<file path="src/rtl/montmul_seq_if.sv">
// Operand/result handshake bundle for montmul_seq: the requester drives the
// operands and start, the multiplier returns busy/done/err and the result.
interface montmul_seq_if #(
    parameter int WID = 256
);
    logic [WID-1:0] a;
    logic [WID-1:0] b;
    logic [WID-1:0] m;
    logic           start;
    logic           busy;
    logic           done;
    logic           err;
    logic [WID-1:0] r;

    modport master (
        output a, b, m, start,
        input  busy, done, err, r
    );

    modport slave (
        input  a, b, m, start,
        output busy, done, err, r
    );
endinterface

</file>
<file path="src/rtl/montmul_seq.sv">
// Bit-serial radix-2 Montgomery multiplier: r = a*b*2^-WID mod m, one
// multiplier bit per cycle, registered final subtraction, even-modulus flag.
module montmul_seq #(
    parameter int WID    = 256,
    parameter int CNTWID = 8
) (
    input  logic         clk,
    input  logic         rst,
    montmul_seq_if.slave bus
);

    typedef enum logic [1:0] {
        IDLE = 2'd0,
        RUN  = 2'd1,
        SUB  = 2'd2
    } state_e;

    state_e            state_q, state_d;
    logic [CNTWID-1:0] cnt_q, cnt_d;
    logic [WID-1:0]    a_q, a_d;
    logic [WID-1:0]    b_q, b_d;
    logic [WID-1:0]    m_q, m_d;
    logic [WID-1:0]    r_q, r_d;
    logic [WID+1:0]    s_q, s_d;
    logic              done_q, done_d;
    logic              err_q, err_d;

    logic [WID+1:0]    sum_ab;
    logic [WID+1:0]    sum_abm;
    logic              q_bit;

    // A is shifted right each iteration so the current multiplier bit is a_q[0].
    always_comb begin
        sum_ab  = s_q + (a_q[0] ? {2'b00, b_q} : '0);
        q_bit   = sum_ab[0];
        sum_abm = sum_ab + (q_bit ? {2'b00, m_q} : '0);
    end

    // NOTE: every variable gets its hold/default value first so no path leaves it unassigned and no latch is inferred.
    always_comb begin
        state_d = state_q;
        cnt_d   = cnt_q;
        a_d     = a_q;
        b_d     = b_q;
        m_d     = m_q;
        s_d     = s_q;
        r_d     = r_q;
        err_d   = err_q;
        done_d  = 1'b0;

        case (state_q)
            IDLE: begin
                if (bus.start) begin
                    a_d     = bus.a;
                    b_d     = bus.b;
                    m_d     = bus.m;
                    s_d     = '0;
                    cnt_d   = '0;
                    err_d   = 1'b0;
                    state_d = bus.m[0] ? RUN : SUB;
                end
            end
            RUN: begin
                s_d   = sum_abm >> 1;
                a_d   = a_q >> 1;
                cnt_d = cnt_q + CNTWID'(1);
                if (cnt_q == CNTWID'(WID - 1)) begin
                    state_d = SUB;
                end
            end
            SUB: begin
                done_d  = 1'b1;
                state_d = IDLE;
                if (!m_q[0]) begin
                    r_d   = '0;
                    err_d = 1'b1;
                end else if (s_q >= {2'b00, m_q}) begin
                    // S < 2M, so the difference fits in WID bits.
                    r_d = s_q[WID-1:0] - m_q;
                end else begin
                    r_d = s_q[WID-1:0];
                end
            end
            default: state_d = IDLE;
        endcase
    end

    // NOTE: sequential state uses non-blocking assignments so every register samples pre-edge values.
    always_ff @(posedge clk) begin
        if (rst) begin
            state_q <= IDLE;
            cnt_q   <= '0;
            r_q     <= '0;
            done_q  <= 1'b0;
            err_q   <= 1'b0;
        end else begin
            state_q <= state_d;
            cnt_q   <= cnt_d;
            r_q     <= r_d;
            done_q  <= done_d;
            err_q   <= err_d;
        end
    end

    // NOTE: operand and accumulator registers are loaded on accept before use, so they carry no reset.
    always_ff @(posedge clk) begin
        a_q <= a_d;
        b_q <= b_d;
        m_q <= m_d;
        s_q <= s_d;
    end

    assign bus.busy = (state_q != IDLE);
    assign bus.done = done_q;
    assign bus.err  = err_q;
    assign bus.r    = r_q;

endmodule

</file>
<file path="src/flat_wrapper.sv">
// flat-port wrapper written by rule: the top's interface ports become plain ports
module montmul_seq_flat 
#(
    parameter int WID    = 256,
    parameter int CNTWID = 8
)
  (clk, rst, bus_a, bus_b, bus_m, bus_start, bus_busy, bus_done, bus_err, bus_r);
  montmul_seq_if #(.WID(WID)) bus_i ();
  input  logic clk;
  input  logic rst;
  input wire logic [$bits(bus_i.a)-1:0] bus_a;
  input wire logic [$bits(bus_i.b)-1:0] bus_b;
  input wire logic [$bits(bus_i.m)-1:0] bus_m;
  input wire logic [$bits(bus_i.start)-1:0] bus_start;
  output wire logic [$bits(bus_i.busy)-1:0] bus_busy;
  output wire logic [$bits(bus_i.done)-1:0] bus_done;
  output wire logic [$bits(bus_i.err)-1:0] bus_err;
  output wire logic [$bits(bus_i.r)-1:0] bus_r;
  assign bus_i.a = bus_a;
  assign bus_i.b = bus_b;
  assign bus_i.m = bus_m;
  assign bus_i.start = bus_start;
  assign bus_busy = bus_i.busy;
  assign bus_done = bus_i.done;
  assign bus_err = bus_i.err;
  assign bus_r = bus_i.r;
  montmul_seq #(.WID(WID), .CNTWID(CNTWID)) u_core (.clk(clk), .rst(rst), .bus(bus_i));
endmodule
</file>
<file path="config.mk">
export PLATFORM = ihp-sg13g2
export DESIGN_NAME = montmul_seq_flat
export DESIGN_NICKNAME = d
export VERILOG_FILES = /design/src/rtl/montmul_seq_if.sv /design/src/rtl/montmul_seq.sv /design/src/flat_wrapper.sv
export SDC_FILE = /design/constraint.sdc
export NUM_CORES = 2
export LEC_CHECK = 0
export ABC_AREA = 1
export BUFFER_PORTS_ARGS = -buffer_cell sg13g2_buf_2
export CAP_MARGIN = 40
export CORE_MARGIN = 24
export CORE_UTILIZATION = 63
export CTS_BUF_LIST = sg13g2_buf_8
export CTS_CLUSTER_DIAMETER = 200
export DETAILED_ROUTE_END_ITERATION = 10
export GPL_TIMING_DRIVEN = 0
export PLACE_DENSITY = 0.85
export SETUP_SLACK_MARGIN = 0.15
export SYNTH_ARGS = -nofsm -noshare
export SYNTH_HDL_FRONTEND = slang
export SYNTH_SLANG_ARGS = --single-unit
</file>
<file path="constraint.sdc">
create_clock -name clk -period 5.65 [get_ports clk]
set_clock_uncertainty 0.1 [all_clocks]
set_input_delay 0.565 -clock clk [delete_from_list [all_inputs] [get_ports clk]]
set_output_delay 0.565 -clock clk [all_outputs]
set_load 0.05 [all_outputs]
</file>
==> impl_metrics.csv <==
group,metric,value,unit
cells_and_area,multiInputGateArea,123000,µm²
power_and_ir_drop,power_leakage,6770,nW
worst_setup_path,slowest_delay,0.28,ns
cts,ctsHtreeMaxLevel,5,
logic_synthesis,ys_seq_area_share,28.9,%
power_and_ir_drop,switchingPower,21.7,mW
timing,post-route-period-util,121,%
placement,gp_congestion,0.706,
logic_synthesis,ys.flop_type,"dfrbpq_1",
detailed_routing,routed_wirelength,741,mm
placement,hpwl,568,mm
logic_synthesis,syn_area_per_cell,11.8,µm²
logic_synthesis,synth_cell_types,42,
status,violations,"fanout limit, setup timing",
worst_setup_path,crit_path_end_kind,"register",
global_routing,grt_overflow,0,
worst_setup_path,cp.required,5.95,ns
cells_and_area,layout.nets,24000,
power_and_ir_drop,pwr-share-comb,59.2,%
global_routing,grt_use_total,20.8,%
timing,max_freq,0.146,GHz
power_and_ir_drop,power.internal,28.9,mW
cts,clockBufferDepth,4,
worst_setup_path,critPathArrivalTime,7.13,ns
global_routing,grt_pass1_vias,128000,
hold_path,min_to,"u_core.b_q[7]",
logic_synthesis,yosys.area.top_type,"dfrbpq_1",
power_and_ir_drop,power_density,186,nW/µm²
timing,worst_slew_pin_slew,0.699,ns
logic_synthesis,synthCells,18600,
detailed_routing,wl_per_cell,31.9,µm
timing,hold_slack,0.131,ns
placement,place_inst,21400,
logic_synthesis,netlist_area,220000,µm²
worst_setup_path,path_class,"reg -> reg",
cts,clock-root-buffer,"buf_8",
global_routing,antenna_found_initial,15,
timing,setup_slack,-1.18,ns
timing,worst_slew_margin_rel,72.1,%
timing,finalSetupViolations,343,
detailed_routing,antenna_left,0,
cells_and_area,regArea,63300,µm²
flow_run,max-cap-violations,0,
power_and_ir_drop,swShare,42.8,%
worst_setup_path,cp_slowest_cell,"a221oi_1",
cells_and_area,instances_no_fill,23200,
power_and_ir_drop,ir_worst_vdd,0.0132,V
worst_setup_path,r2r_start,"u_core.a_q[0]",
die,fp.dieW,638,µm
die,placementRows,155,
detailed_routing,vias,146000,
worst_setup_path,rrSetupSlack,-1.18,ns
die,die_area,407000,µm²
hold_path,hold_path_depth,3,
worst_setup_path,r2r_cells,77,
power_and_ir_drop,pwr-share-seq,30.0,%
timing,finalMaxSlewViolations,0,
logic_synthesis,ys_ff_latch,1293,
logic_synthesis,ys_top_cells_by_area,"dfrbpq_1 29%, a21oi_1 12%, nor2_1 10%",
detailed_routing,drc,0,
die,initial_utilization,63.5,%
cells_and_area,drive_gt1_share,22.2,%
timing,drv_fanout,2,
timing,fin_crit,6.83,ns
worst_setup_path,crit_fanout,8,
worst_setup_path,worst_r2r_endpoint,"u_core.s_q[248]",
hold_path,worstHoldStart,"bus_b[7]",
die,die_h,638,µm
logic_synthesis,yosysWarnings,1,
timing,rsz0062_at_grt,"true",
detailed_routing,dr.first_iter.drc_count,16200,
power_and_ir_drop,p_clk_share,10.9,%
cells_and_area,area_growth,24.1,%
detailed_routing,vias_per_cell,6.27,
worst_setup_path,startpoint_type,"register",
status,status,"finished, violations left",
placement,io_buffer_count,1028,
worst_setup_path,cp_common_cell,"buf_16",
cts,cts.clk_slew.worst_paths,0.04,ns
die,pin_count,1030,
cells_and_area,final_cell_mix,"2915 x inv_1, 2818 x nor2_1, 2662 x a21oi_1",
detailed_routing,drt_pass1_iterations,6,
cells_and_area,final_common_cell,"inv_1",
die,tap_cells,0,
cts,cts_buffers,211,
cts,clk_latency,0.56,ns
die,coreArea,346000,µm²
cts,cts_tree,"done",
cells_and_area,fill_cells,14600,
cts,cts_sinks,1293,
global_routing,grt_start_max_net_pins,17,
hold_path,hold_path.class,"in -> reg",
timing,hold_viol,0,
global_routing,grt_first_pass_wirelength,973,mm
logic_synthesis,yosysTopAreaCellShare,28.9,%
-- worst max-delay path by stage --
| stage | cells after the start | start | endpoint |
|---|---|---|---|
| floorplan | 81 | u_core.s_q[2] | u_core.bus.r[66] |
| global placement | 81 | u_core.m_q[1] | u_core.bus.r[191] |
| detailed placement | 71 | u_core.a_q[0] | u_core.s_q[252] |
| CTS | 78 | u_core.a_q[0] | u_core.s_q[248] |
| global route | 75 | u_core.a_q[0] | u_core.s_q[214] |
| finish | 77 | u_core.a_q[0] | u_core.s_q[248] |
-- power by group through the flow --
stage / Combinational, mW / Sequential (mW) / Clock (mW)
after floorplan: 18.4 / 15.1 / 0
after global placement: 23.7 / 15.2 / 0
after detailed placement: 24.5 / 15.2 / 0
after CTS: 26.3 / 15.1 / 5.33
after global routing: 31.6 / 15.2 / 5.73
final: 29.9 / 15.1 / 5.49
-- layer usage --
metal   part of all wire, %  vias up  global-route usage, %  wire length (µm)
Metal2                   40    65400                   44.5            295000
Metal4                   15     1040                   4.32            113000
Metal5                  2.1        -                   1.13             15200
Metal1                    -    67100                      -                 -
Metal3                   43    12100                   34.5            318000
-- sequential cells by signal, indices dropped and copies added (netlist names) --
name	count
u_core.bus.done	1
u_core.bus.r	256
u_core.bus.err	1
u_core.m_q	256
u_core.s_q	257
u_core.state_q	2
u_core.a_q	256
u_core.cnt_q	8
u_core.b_q	256
-- timing repair --
item / 4_1_cts / 5_1_grt
setup endpoints to repair: 460 / 372
hold buffers: 134 / 213
endpoints found under the hold margin: 134 / 213
cloned: 0 / 0
pin swaps: 362 / 534
resized for setup: 897 / 787
setup buffers: 589 / 678
-- per-stage QoR --
step | instance area (µm²) | util [%] | total power [mW] | setup TNS, ns | worst slack, ns
6_report | 272000 | 78.8 | 50.6 | -169.58 | -1.18
3_5_place_dp | 242000 | 70.0 | 39.7 | -991.73 | -6.29
5_1_grt | 272000 | 78.8 | 52.5 | -273.81 | -1.42
2_1_floorplan | 229000 | - | 33.6 | 0 | 0.717
4_1_cts | 259000 | 75.0 | 46.7 | -148.15 | -0.691
3_3_place_gp | 238000 | 68.9 | 38.8 | -256.48 | -1.04
-- final cells by class --
class / count / share of cell area, %
Inverter: 3349 / 7.06
Clock buffer: 214 / 1.85
Antenna cell: 4 / 0.00799
Timing Repair Buffer: 3128 / 12.0
Sequential cell: 1293 / 23.2
Multi-Input combinational cell: 13000 / 45.1
Buffer: 948 / 7.29
Tie cell: 1293 / 3.44
-- logic make-up (layout without fill, tap and decap cells) --
kind of cell | Yosys count | in the layout | share of synthesized area [%]
xor gates and xnor gates | 689 | 689 | 4.56
muxes | 34 | 34 | 0.285
other | 1 | 1297 | 0.00331
and+or+nand+nor | 7702 | 7702 | 29.6
DFF | 1293 | 1293 | 28.9
AOI/OAI and AO/OA | 4558 | 4558 | 19.5
buffers and inverters | 4297 | 7639 | 17.2
-- critical path: cells and delay by family, from the launching register on --
family | cells | cell delay [ns]
AOI/OAI and AO/OA | 4 | 0.67
xor gates and xnor gates | 2 | 0.33
buffers and inverters | 40 | 2.93
DFF | 1 | 0.20
and+or+nand+nor | 31 | 2.47
-- cell usage after synthesis (all sizes together), types with 210 or more instances --
master  instances
nor2         3351
inv          3349
a21oi        2890
nand2        2818
dfrbpq       1293
o21ai        1159
buf           943
xnor2         559
nand2b        369
nor3          350
nand3         293
a22oi         267
nor2b         235
a21o          210
(Power assumes the default switching activity.)
